===== src/rtl/transmitter.sv =====
// UART-style serial transmitter: loads a byte on request, then shifts out a start bit
// and DATA_W data bits LSB-first, one bit per external baud tick.
module transmitter #(
  parameter int unsigned DATA_W = 8
) (
  input  logic              clk,
  input  logic              reset,
  input  logic              baud_rate_generator,
  input  logic              transmit_enable,
  input  logic [DATA_W-1:0] transmit_buffer,
  output logic              TBR,
  output logic              TxD
);

  localparam int unsigned CNT_W = (DATA_W > 1) ? $clog2(DATA_W) : 1;
  localparam logic [CNT_W-1:0] LastBit = CNT_W'(DATA_W - 1);

  typedef enum logic [2:0] {
    StIdle,
    StWaitStart,
    StStart,
    StData,
    StDone
  } state_e;

  state_e              r_state;
  state_e              w_state_nxt;
  logic [DATA_W-1:0]   r_shift;
  logic [DATA_W-1:0]   w_shift_nxt;
  logic [CNT_W-1:0]    r_cnt;
  logic [CNT_W-1:0]    w_cnt_nxt;
  logic [CNT_W-1:0]    w_cnt_inc;
  logic                r_txd;
  logic                w_txd_nxt;
  logic                r_tbr;
  logic                w_tbr_nxt;

  assign w_cnt_inc = r_cnt + 1'b1;

  always_ff @(posedge clk or negedge reset) begin
    if (!reset) begin
      r_state <= StIdle;
      r_shift <= '0;
      r_cnt   <= '0;
      r_txd   <= 1'b1;
      r_tbr   <= 1'b1;
    end else begin
      r_state <= w_state_nxt;
      r_shift <= w_shift_nxt;
      r_cnt   <= w_cnt_nxt;
      r_txd   <= w_txd_nxt;
      r_tbr   <= w_tbr_nxt;
    end
  end

  always_comb begin
    w_state_nxt = r_state;
    w_shift_nxt = r_shift;
    w_cnt_nxt   = r_cnt;
    w_txd_nxt   = r_txd;
    w_tbr_nxt   = r_tbr;
    unique case (r_state)
      StIdle: begin
        w_txd_nxt = 1'b1;
        w_tbr_nxt = 1'b1;
        // A tick coinciding with the load is deliberately not used as the start bit.
        if (transmit_enable) begin
          w_shift_nxt = transmit_buffer;
          w_cnt_nxt   = '0;
          w_tbr_nxt   = 1'b0;
          w_state_nxt = StWaitStart;
        end
      end
      StWaitStart: begin
        if (baud_rate_generator) begin
          w_txd_nxt   = 1'b0;
          w_state_nxt = StStart;
        end
      end
      StStart: begin
        if (baud_rate_generator) begin
          w_txd_nxt   = r_shift[0];
          w_cnt_nxt   = '0;
          w_state_nxt = StData;
        end
      end
      StData: begin
        // Last bit is already on the line: report ready one clock later, no tick needed.
        if (r_cnt == LastBit) begin
          w_tbr_nxt   = 1'b1;
          w_state_nxt = StDone;
        end else if (baud_rate_generator) begin
          w_cnt_nxt = w_cnt_inc;
          w_txd_nxt = r_shift[w_cnt_inc];
        end
      end
      StDone: begin
        w_tbr_nxt = 1'b1;
        if (baud_rate_generator || !transmit_enable) begin
          w_txd_nxt   = 1'b1;
          w_state_nxt = StIdle;
        end
      end
      default: begin
        w_txd_nxt   = 1'b1;
        w_tbr_nxt   = 1'b1;
        w_state_nxt = StIdle;
      end
    endcase
  end

  assign TxD = r_txd;
  assign TBR = r_tbr;

endmodule


===== config.mk =====
export PLATFORM = ihp-sg13g2
export DESIGN_NAME = transmitter
export DESIGN_NICKNAME = d
export VERILOG_FILES = /design/src/rtl/transmitter.sv
export SDC_FILE = /design/constraint.sdc
export NUM_CORES = 1
export LEC_CHECK = 0
export BUFFER_PORTS_ARGS = -buffer_cell sg13g2_buf_4
export CAP_MARGIN = 20
export CORE_AREA = 22 22 85 88
export DETAILED_ROUTE_END_ITERATION = 10
export DIE_AREA = 0 0 107 110
export GPL_ROUTABILITY_DRIVEN = 0
export PLACE_DENSITY_LB_ADDON = 0.3
export SETUP_SLACK_MARGIN = 0.1
export SLEW_MARGIN = 30
export SYNTH_ARGS = -nofsm -noshare
export SYNTH_HDL_FRONTEND = slang
export SYNTH_SLANG_ARGS = --single-unit

===== constraint.sdc =====
create_clock -name clk -period 1.3 [get_ports clk]
set_clock_uncertainty 0.2 [all_clocks]
set_input_delay 0.065 -clock clk [delete_from_list [all_inputs] [get_ports clk]]
set_output_delay 0.065 -clock clk [all_outputs]
set_load 0.02 [all_outputs]

Word level (Yosys, flattened, before mapping)
Index checks and enable logic that the tools add are counted.

Flip-flop bits (word level): 16. Bits of input ports: 12. Output and inout bits: 2. Logic and storage cells: 52.

$add $sub $neg: 1. Magnitude comparators: 1. Eq/ne operators: 12. Mux-type cells: 22. Bitwise gates (word level): 1. Reductions and logical operators: 10.

Operators with widths (number): 3-bit 2-to-1 mux (9); 3-bit case mux with 5 select lines (1); 5-bit AND reduction (3); 2-bit inequality test, second input constant (7); 3-bit case mux with 3 select lines (1); 1-bit 2-to-1 mux (8); 3-bit by 2-bit == test with 1-bit output, second input constant (2); 3-bit == test, second input constant (2); 3-bit by 4-bit less-than comparator with 1-bit output, second input constant (1); 1-bit case mux with 4 select lines (1); 2-bit AND reduction (2); 3-bit by 1-bit adder with 3-bit output, second input constant (1); 1-bit binary-select mux with 3-bit select (1); 3-bit by 1-bit == test with 1-bit output, second input constant (1); 3-bit logical NOT (1); 1-bit case mux with 3 select lines (1); 3-bit nonzero test (1); 2-bit OR reduction (1); 1-bit logical NOT (1); 1-bit logical OR (1); 1-bit NOT (1).

Depth between registers and ports, before layout
Gate-level depths: netlist of the first run.

Depth after elaboration: 6. Mapped depth: 6. Depth with buffers taken out: 5.

Worst setup path before layout of the first run
Ideal clock, no wire load.

Kind: register -> register. Start point: reg r_state[1]. End point: reg r_cnt[2]. Library setup time: 0.125 ns. Arrival time: 0.701 ns. Data required time: 0.975 ns. Path slack: 0.274 ns. Cell stages (with the launch flop): 7. Buffers on the path: 1. Period minus slack after synthesis: 1.026 ns. Path through: dfrbpq_1 > buf_8 > nand2b_1 > a21o_1 > a21o_1 > o21ai_1 > o21ai_1.

Longest elaborated chain between the ends: 3. Elaborated cells between the ends (all ways): 10. Classes of those cells: eq/ne: 6; mux: 1; reduce/logical: 3.

Ends and longest elaborated chain: start, declared (RTL line 26) `state_e r_state;`; start signal, assigned (RTL line 42) `r_state <= StIdle;`; start signal, assigned (RTL line 48) `r_state <= w_state_nxt;`; 3-bit by 2-bit == test with 1-bit output / 3-bit logical NOT (equally long branches) (RTL line 62) `unique case (r_state)`; 2-bit inequality test (no line) / 3-bit nonzero test (equally long branches); 5-bit AND reduction (no line); end signal, assigned (RTL line 50) `r_cnt <= w_cnt_nxt;`; end, declared (RTL line 30) `logic [CNT_W-1:0] r_cnt;`.

Parallel ways exist; a longest one is shown, timed or not. A chain may end at the register's enable or synchronous reset.

Final worst setup path of the first run
Start point: in transmit_enable. End point: reg r_cnt[1].

Longest elaborated chain between the ends: 2.

Ends and longest elaborated chain: start, declared (RTL line 9) `input logic transmit_enable,`; 2-bit inequality test (no line); 5-bit AND reduction (no line).

No other way between the ends.

==> results of run 1 <==
==> worst paths after layout <==
path	slack (ps)	endpoint	cells after the start
max	160	r_cnt[1]	7
min in group asynchronous	230	r_shift[7]	2
min	110	TxD	2
min reg2reg	110	TxD	2
max in group asynchronous	390	r_cnt[0]	3
max reg2reg	170	r_cnt[1]	5
==> layout by cell type (no fill, tap or decap) <==
cell	instances
a21o_1	3
a21oi_1	5
a221oi_1	1
a22oi_1	2
and3_1	1
and4_1	1
buf_1	9
buf_2	8
buf_4	12
buf_8	1
dfrbpq_1	13
dfrbpq_2	3
dlygate4sd2_1	1
dlygate4sd3_1	10
inv_1	6
inv_2	1
mux2_1	11
mux2_2	1
nand2_1	3
nand2_2	1
nand2b_1	3
nand3_1	6
nor2_1	6
nor2_2	1
nor3_1	1
o21ai_1	10
or2_1	2
or3_1	1
==> critical path: stages <==
cell and delay, ps:
dlygate4sd3_1 350, buf_4 90, nand2b_1 50, a21o_1 120, a21o_1 150, o21ai_1 110, o21ai_1 60
==> per-layer routing <==
| metal | global-route usage [%] | vias to the layer above | part of all wire (%) |
|---|---|---|---|
| Metal5 | 0 | - | 0 |
| Metal4 | 0.0408 | 0 | 2.5 |
| Metal3 | 5.48 | 12 | 41 |
| Metal2 | 9.68 | 305 | 57 |
| Metal1 | - | 389 | - |
==> state kept, by name, summed over array words and instances, names as in the netlist <==
| register | cells |
|---|---|
| TBR | 1 |
| TxD | 1 |
| r_cnt | 3 |
| r_shift | 8 |
| r_state | 3 |
==> metrics by stage <==
step	hold WS, ps	total power, mW
after global routing	135	1.88
after CTS	121	1.77
final	115	1.77
after detailed placement	42.8	1.56
after floorplan	-38.0	1.48
after global placement	42.4	1.55
==> what timing repair did <==
item / 4_1_cts / 5_1_grt
hold endpoints to repair: 15 / 0
gates cloned: 0 / 0
setup buffers: 2 / 3
setup endpoints to repair: 2 / 12
pin swaps: 1 / 4
hold buffers: 11 / 0
resized for setup: 0 / 7
==> layout make-up <==
cell class	count	area (um2)
Multi-Input combinational cell	59	666
Sequential cell	16	789
Clock buffer	5	45.4
Timing Repair Buffer	36	468
Fill cell	238	2030
Inverter	7	39.9
==> cell families (layout without fill, tap and decap cells) <==
| logic type | Yosys count | count (layout) | synth area share, % |
|---|---|---|---|
| and+or+nand+nor | 26 | 26 | 14.8 |
| AOI/OAI and AO/OA | 21 | 21 | 13.2 |
| DFF | 16 | 16 | 49.0 |
| muxes | 12 | 12 | 13.7 |
| buffers and inverters | 12 | 48 | 9.31 |
==> report_power, final <==
part / internal [mW] / total [mW] / switching, mW
clock network: 0.0758 / 0.174 / 0.0979
registers: 0.956 / 1.08 / 0.121
logic: 0.305 / 0.518 / 0.214
total: 1.34 / 1.77 / 0.432
==> flow_summary.json, run 1 <==
{
  "status": "complete, no violations",
  "drt_iter0_markers": 35,
  "netlist_area_mm2": 0.00160,
  "grt_max_degree": 9,
  "power.density_mw_per_mm2": 881,
  "io_buffer_count": 13,
  "die_x_um": 107,
  "ant_nets": 0,
  "ys_seq_elements": 16,
  "r2r_start": "r_state[1]",
  "wire_per_inst_um": 21.9,
  "yosysSeqAreaShare_pct": 49.0,
  "synth.top_cells.by_count": "dfrbpq_1, mux2_1, o21ai_1",
  "antenna_found_initial": 0,
  "die_h_um": 110,
  "tns_ps": 0,
  "yosysUniqueCellTypes": 23,
  "layoutNonFillerInstCount": 123,
  "syn-num-nets": 99,
  "critPathLaunchType": "input port",
  "synthTopCellsByArea": "dfrbpq_1, mux2_1, buf_8",
  "wl_metal2_mm": 1.52,
  "num_rows": 17,
  "setup_violations": 0,
  "core_mm2": 0.00404,
  "synth_area_per_cell_um2": 18.4,
  "placed_cells": 102,
  "drc": 0,
  "grt_pass1_wl_mm": 4.61,
  "clockBufferDepth": 2,
  "worst_pin_slew_ps": 222,
  "rsz0062_at_grt": "false",
  "startpoint": "transmit_enable",
  "place_area_mm2": 0.00173,
  "start_util_pct": 39.6,
  "synth_most_common_cell": "dfrbpq_1",
  "nWellTaps": 0,
  "final_util_pct": 49.7,
  "setup_slack_ps": 163,
  "maxCapViolCount": 0,
  "cts_sinks": 16,
  "hpwl_mm": 2.06,
  "wl_metal4_um": 68,
  "hold_viol_final": 0,
  "worstPathRequired_ps": 1160,
  "path_clk_slew_ps": 50,
  "root_buffer": "buf_2",
  "dp_slack_ps": 109,
  "fin_nets": 137,
  "clock.fmax_ghz": 0.879,
  "holdCritPathClass": "flop to flop",
  "end_kind": "flop",
  "fin_area_mm2": 0.00201,
  "clkLatencyLatePin_ps": 180,
  "yosys_warnings": 1,
  "ir_drop_uv": 7230,
  "leakagePower_nw": 141,
  "synth_top_flop_cell": "dfrbpq_1",
  "final.min_clock_period_ps": 1140,
  "path_max_fanout": 3,
  "cts-buffers-inserted": 5,
  "vias": 706,
  "boundaryPins": 14,
  "min_from": "TxD",
  "first_pass_iters": 3,
  "layout-drive-gt1-share_pct": 22.8,
  "grt-ovfl-total": 0,
  "num_antenna_cells": 0,
  "dr_wl_metal3_mm": 1.10,
  "cts_tree": "built",
  "slew_headroom_pct": 91.2,
  "crit_type": "input port to flop",
  "via_per_inst": 5.74,
  "drv_fanout": 0,
  "grt_pass1_vias": 734,
  "wirelength_mm": 2.69,
  "postSynthCellCount": 87,
  "netlist.area_leader.share_pct": 49.0,
  "grt_use_total_pct": 3.68,
  "dieArea_mm2": 0.0118,
  "htree_levels": 2,
  "worstPathArrival_ps": 1000,
  "final.period_utilization_pct": 87.5,
  "synth_top_cell_by_area": "dfrbpq_1",
  "final_max_slew_viol_count": 0,
  "area_growth_pct": 25.7
}
(Power assumes the default switching activity.)
==> inputs of run 2 (changes only) <==
--- a/config.mk
+++ b/config.mk
@@ -7,12 +7,15 @@
 export LEC_CHECK = 0
 export BUFFER_PORTS_ARGS = -buffer_cell sg13g2_buf_4
 export CAP_MARGIN = 20
-export CORE_AREA = 22 22 85 88
+export CELL_PAD_IN_SITES_DETAIL_PLACEMENT = 1
+export CELL_PAD_IN_SITES_GLOBAL_PLACEMENT = 2
+export CORE_MARGIN = 22
+export CORE_UTILIZATION = 38
 export DETAILED_ROUTE_END_ITERATION = 10
-export DIE_AREA = 0 0 107 110
 export GPL_ROUTABILITY_DRIVEN = 0
 export PLACE_DENSITY_LB_ADDON = 0.3
 export SETUP_SLACK_MARGIN = 0.1
+export SKIP_CTS_REPAIR_TIMING = 1
 export SLEW_MARGIN = 30
 export SYNTH_ARGS = -nofsm -noshare
 export SYNTH_HDL_FRONTEND = slang
==> run 2 against run 1 <==
The flow now finishes with violations (hold timing). Wire length is 13% higher. Final area is 0.90% lower. Sequential share of layout area rose by 0.27 points. Critical path depth did not move. Count of clock-buffer cells in the layout unchanged. Fmax decreased by 0.46%. Flip-flop and latch count is the same. Setup slack worse by 5.3 ps. Final cell count decreased by 1.6%. Non-clock buffer count shrank 2. Die area rose by 0.67%. Largest cell class unchanged. Largest power group unchanged. Highest routed layer unchanged.
==> flow_summary.json, run 2 (synthesized netlist as in run 1, its figures left out) <==
{
  "critical_path_buf_inv_count": 2,
  "worstPathArrival_ps": 1000,
  "crit_type": "input port to flop",
  "worstPathCellList": "dlygate4sd3_1, buf_4, nand2b_1, a21o_1, a21o_1, o21ai_1, o21ai_1",
  "slew_headroom_pct": 91.5,
  "fin_hold_ws_ps": -21.4,
  "largest_register": "r_shift",
  "antenna_found_initial": 0,
  "path_clk_slew_ps": 50,
  "cts_sinks": 16,
  "end_kind": "flop",
  "reg_top3": "r_shift (8), r_cnt (3), r_state (3)",
  "fin_nets": 135,
  "drv_fanout": 0,
  "leakagePower_nw": 124,
  "nWellTaps": 0,
  "grt_max_degree": 9,
  "n_fill_cell": 250,
  "critPathSlowestCell": "dlygate4sd3_1",
  "critical-path-top-delay-family": "buffers and inverters",
  "holdCritPathClass": "input port to flop",
  "power.density_mw_per_mm2": 904,
  "drt_iter0_markers": 79,
  "layout_common_cells": "dfrbpq_1, buf_4, mux2_1, dlygate4sd3_1, o21ai_1",
  "dieArea_mm2": 0.0118,
  "wirelength_mm": 3.04,
  "cpPeakStageDelay_ps": 350,
  "clock.fmax_ghz": 0.875,
  "placed_cells": 104,
  "worstPathRequired_ps": 1150,
  "die_x_um": 109,
  "clkLatencyLatePin_ps": 180,
  "maxCapViolCount": 0,
  "largest_reg_flops": 8,
  "layoutNonFillerInstCount": 121,
  "multi_input_area_um2": 668,
  "num_antenna_cells": 0,
  "p_total_mw": 1.80,
  "cts_tree": "built",
  "setup_violations": 0,
  "start_util_pct": 41.1,
  "wire_per_inst_um": 25.1,
  "cts-buffers-inserted": 5,
  "final_util_pct": 51.2,
  "path_max_fanout": 3,
  "final.min_clock_period_ps": 1140,
  "final.period_utilization_pct": 87.9,
  "area_growth_pct": 24.5,
  "rsz0062_at_grt": "true",
  "hold_viol_final": 3,
  "io_buffer_count": 13,
  "boundaryPins": 14,
  "tns_ps": 0,
  "via_per_inst": 5.78,
  "drc": 0,
  "root_buffer": "buf_2",
  "layout-drive-gt1-share_pct": 22.3,
  "violations": "hold timing",
  "ant_nets": 0,
  "clockBufferDepth": 2,
  "critPathLaunchType": "input port",
  "grt_pass1_wl_mm": 4.76,
  "status": "complete, but fails checks",
  "seq_area_um2": 787,
  "num_rows": 16,
  "core_mm2": 0.00389,
  "final_max_slew_viol_count": 0,
  "htree_levels": 2,
  "grt_use_total_pct": 3.72,
  "hpwl_mm": 2.33,
  "first_pass_iters": 4,
  "worst_pin_slew_ps": 212,
  "die_h_um": 109,
  "grt_pass1_vias": 751,
  "grt-ovfl-total": 0,
  "ir_drop_uv": 10300,
  "vias": 699
}
## run 2: changes by cell type in the layout (fill, tap and decap cells not counted), sizes merged
cell,before,now
dlygate4sd2,1,0
dlygate4sd3,10,11
buf,30,28
## run 2: path summary, 6_finish.rpt
path	from	end	slack, ps	depth (start not counted)
setup / recovery	transmit_enable	r_cnt[2]	160	7
hold / removal	baud_rate_generator	r_cnt[1]	-20	5
setup reg to reg	r_state[1]	TxD	160	5
hold reg to reg	TxD	TxD	100	2
max in group asynchronous	reset	r_shift[5]	390	3
min in group asynchronous	reset	r_shift[2]	240	2
## run 2: worst register-to-register path, stage delays in order, from the launching register on
cell and delay, ps:
dfrbpq_1 250, nor2_1 110, nand2_1 120, nor3_1 190
o21ai_1 110, o21ai_1 50
## run 2: power breakdown
group | switching, mW | internal, mW
registers | 0.113 | 0.952
clock network | 0.106 | 0.0761
logic | 0.239 | 0.312
## run 2: layout make-up
type,instances,share of cell area (%)
Clock buffer,5,2.28
Timing Repair Buffer,34,22.6
Inverter,7,2.01
Multi-Input combinational cell,59,33.5
Sequential cell,16,39.6
## run 2: layer usage
layer   routed length [um]  vias to the layer above  GRT usage (%)
Metal1                   -                      383              -
Metal2                1850                      312           10.2
Metal3                1180                        4           5.28
Metal4                   8                        0              0
Metal5                   0                        -              0
## run 2: through the flow
step	worst slack, ps	instance area, um2
6_report	157	1990
2_1_floorplan	274	1600
3_5_place_dp	137	1740
3_3_place_gp	180	1740
4_1_cts	123	1790
5_1_grt	70.4	1990
==> inputs of run 3 (changes only) <==
--- a/config.mk
+++ b/config.mk
@@ -5,12 +5,13 @@
 export SDC_FILE = /design/constraint.sdc
 export NUM_CORES = 1
 export LEC_CHECK = 0
+export ABC_AREA = 1
 export BUFFER_PORTS_ARGS = -buffer_cell sg13g2_buf_4
 export CAP_MARGIN = 20
 export CELL_PAD_IN_SITES_DETAIL_PLACEMENT = 1
 export CELL_PAD_IN_SITES_GLOBAL_PLACEMENT = 2
 export CORE_MARGIN = 22
-export CORE_UTILIZATION = 38
+export CORE_UTILIZATION = 36
 export DETAILED_ROUTE_END_ITERATION = 10
 export GPL_ROUTABILITY_DRIVEN = 0
 export PLACE_DENSITY_LB_ADDON = 0.3
==> run 3 against run 2 <==
Final cell count rose by 17%. Critical endpoint is now TxD. Highest routed layer unchanged. Sequential power is essentially flat. Synthesized area is 3.2% lower. Critical path type is now flop to flop. The run now ends clean.
==> flow_summary.json, run 3 <==
{
  "drt_iter0_markers": 53,
  "final_common_cell": "nand2_1",
  "postSynthCellCount": 99,
  "holdCritPathClass": "flop to flop",
  "setup_violations": 0,
  "drv_fanout": 0,
  "die_h_um": 110,
  "vias": 804,
  "synth.top_cells.by_count": "nand2_1, dfrbpq_1, nand3_1",
  "syn-num-nets": 111,
  "layout-drive-gt1-share_pct": 22.7,
  "p_sw_mw": 0.623,
  "final_max_slew_viol_count": 0,
  "synth_top_cell_by_area": "dfrbpq_1",
  "largest_register": "r_shift",
  "final.min_clock_period_ps": 1140,
  "reg_top3": "r_shift (8), r_cnt (3), r_state (3)",
  "netlist_area_mm2": 0.00155,
  "nWellTaps": 0,
  "cts_sinks": 16,
  "synth_most_common_cell": "nand2_1",
  "yosysSeqAreaShare_pct": 50.6,
  "die_x_um": 110,
  "layout_common_cells": "nand2_1, buf_4, dfrbpq_1",
  "clock.fmax_ghz": 0.880,
  "fin_nets": 155,
  "worstPathRequired_ps": 1170,
  "antenna_found_initial": 0,
  "worstPathArrival_ps": 1010,
  "end_kind": "flop",
  "layoutNonFillerInstCount": 141,
  "grt-ovfl-total": 0,
  "wirelength_mm": 3.13,
  "yosys_warnings": 1,
  "root_buffer": "buf_2",
  "start_util_pct": 36.9,
  "rsz0062_at_grt": "true",
  "setup_slack_ps": 164,
  "clockBufferDepth": 2,
  "leakagePower_nw": 132,
  "grt_pass1_wl_mm": 5.18,
  "p_int_mw": 1.46,
  "path_max_fanout": 5,
  "power.density_mw_per_mm2": 1000,
  "dp_slack_ps": 122,
  "num_antenna_cells": 0,
  "htree_levels": 2,
  "first_pass_iters": 4,
  "place_area_mm2": 0.00178,
  "power_frac_seq_pct": 52.6,
  "cts_tree": "built",
  "wire_per_inst_um": 22.2,
  "core_mm2": 0.00419,
  "ir_drop_uv": 8970,
  "area_growth_pct": 34.6,
  "worstPathCellList": "nand2_1, nor2_2, buf_1, nand3_1, nor2_1, nor2b_1, nand3_1, nand2_1",
  "io_buffer_count": 13,
  "cts-buffers-inserted": 5,
  "power_frac_comb_pct": 38.8,
  "p_sw_share_pct": 29.9,
  "tns_ps": 0,
  "netlist.area_leader.share_pct": 50.6,
  "grt_max_degree": 9,
  "fin_area_mm2": 0.00208,
  "critPathSlowestCell": "dfrbpq_2",
  "critPathLaunchType": "flop",
  "worst_pin_slew_ps": 236,
  "status": "complete, no violations",
  "grt_use_total_pct": 3.95,
  "hpwl_mm": 2.44,
  "boundaryPins": 14,
  "crit_type": "flop to flop",
  "clockPowerShare_pct": 8.6,
  "placed_cells": 118,
  "cpPeakStageDelay_ps": 220,
  "yosysUniqueCellTypes": 17,
  "hold_viol_final": 0,
  "path_clk_slew_ps": 50,
  "largest_reg_flops": 8,
  "slew_headroom_pct": 90.6,
  "ant_nets": 0,
  "num_rows": 17,
  "final.period_utilization_pct": 87.4,
  "synth_top_flop_cell": "dfrbpq_1",
  "grt_pass1_vias": 833,
  "synthTopCellsByArea": "dfrbpq_1, nand2_1, mux2_1",
  "ys_seq_elements": 16,
  "maxCapViolCount": 0,
  "via_per_inst": 5.70,
  "clkLatencyLatePin_ps": 180,
  "drc": 0,
  "p_total_mw": 2.08,
  "dieArea_mm2": 0.0120,
  "synth_area_per_cell_um2": 15.6
}
[run 3: metrics by stage]
stage	util, %	hold WS, ps
2_1_floorplan	-	-38.0
3_3_place_gp	42.4	40.5
3_5_place_dp	42.4	42.2
4_1_cts	43.5	-160
5_1_grt	49.7	132
6_report	49.7	97.8
[run 3: worst paths after layout]
path | start | endpoint | slack, ps | depth (start not counted)
max | r_state[0] | TxD | 160 | 8
min | TxD | TxD | 100 | 2
max reg2reg | r_state[0] | TxD | 160 | 8
min reg2reg | TxD | TxD | 100 | 2
max in group asynchronous | reset | TBR | 380 | 3
min in group asynchronous | reset | r_shift[5] | 220 | 2
[run 3: cells by family (layout without fill, tap and decap cells)]
| family | Yosys count | count (layout) | synth area share [%] |
|---|---|---|---|
| AND/OR/NAND/NOR | 56 | 56 | 30.6 |
| flip-flops | 16 | 16 | 50.6 |
| AO/OA/AOI/OAI | 10 | 10 | 5.98 |
| buffers and inverters | 9 | 51 | 3.40 |
| multiplexers | 8 | 8 | 9.38 |
[run 3: layer usage]
| metal | track usage, % | vias to the layer above | routed length [um] |
|---|---|---|---|
| Metal4 | 0 | 0 | 18 |
| Metal2 | 10.0 | 370 | 1740 |
| Metal1 | - | 428 | - |
| Metal3 | 6.25 | 6 | 1370 |
| Metal5 | 0 | - | 0 |
[run 3: critical path, delay by kind of cell, from the launching register on]
family	cells	cell delay [ps]
flip-flops	1	220
buffers and inverters	1	100
AND/OR/NAND/NOR	7	510
[run 3: power groups by stage]
stage | clock (mW) | sequential, mW | combinational [mW]
finish | 0.180 | 1.09 | 0.808
global route | 0.202 | 1.12 | 0.913
CTS | 0.188 | 1.09 | 0.729
detailed placement | 0 | 1.10 | 0.721
global placement | 0 | 1.09 | 0.703
floorplan | 0 | 1.07 | 0.524
[run 3: layout make-up]
| type | count | area [um2] |
|---|---|---|
| multi-input cells | 74 | 720 |
| fillers | 290 | 2110 |
| inverters | 8 | 45.4 |
| repair buffers | 38 | 483 |
| flip-flops and latches | 16 | 789 |
| clock buffers | 5 | 45.4 |
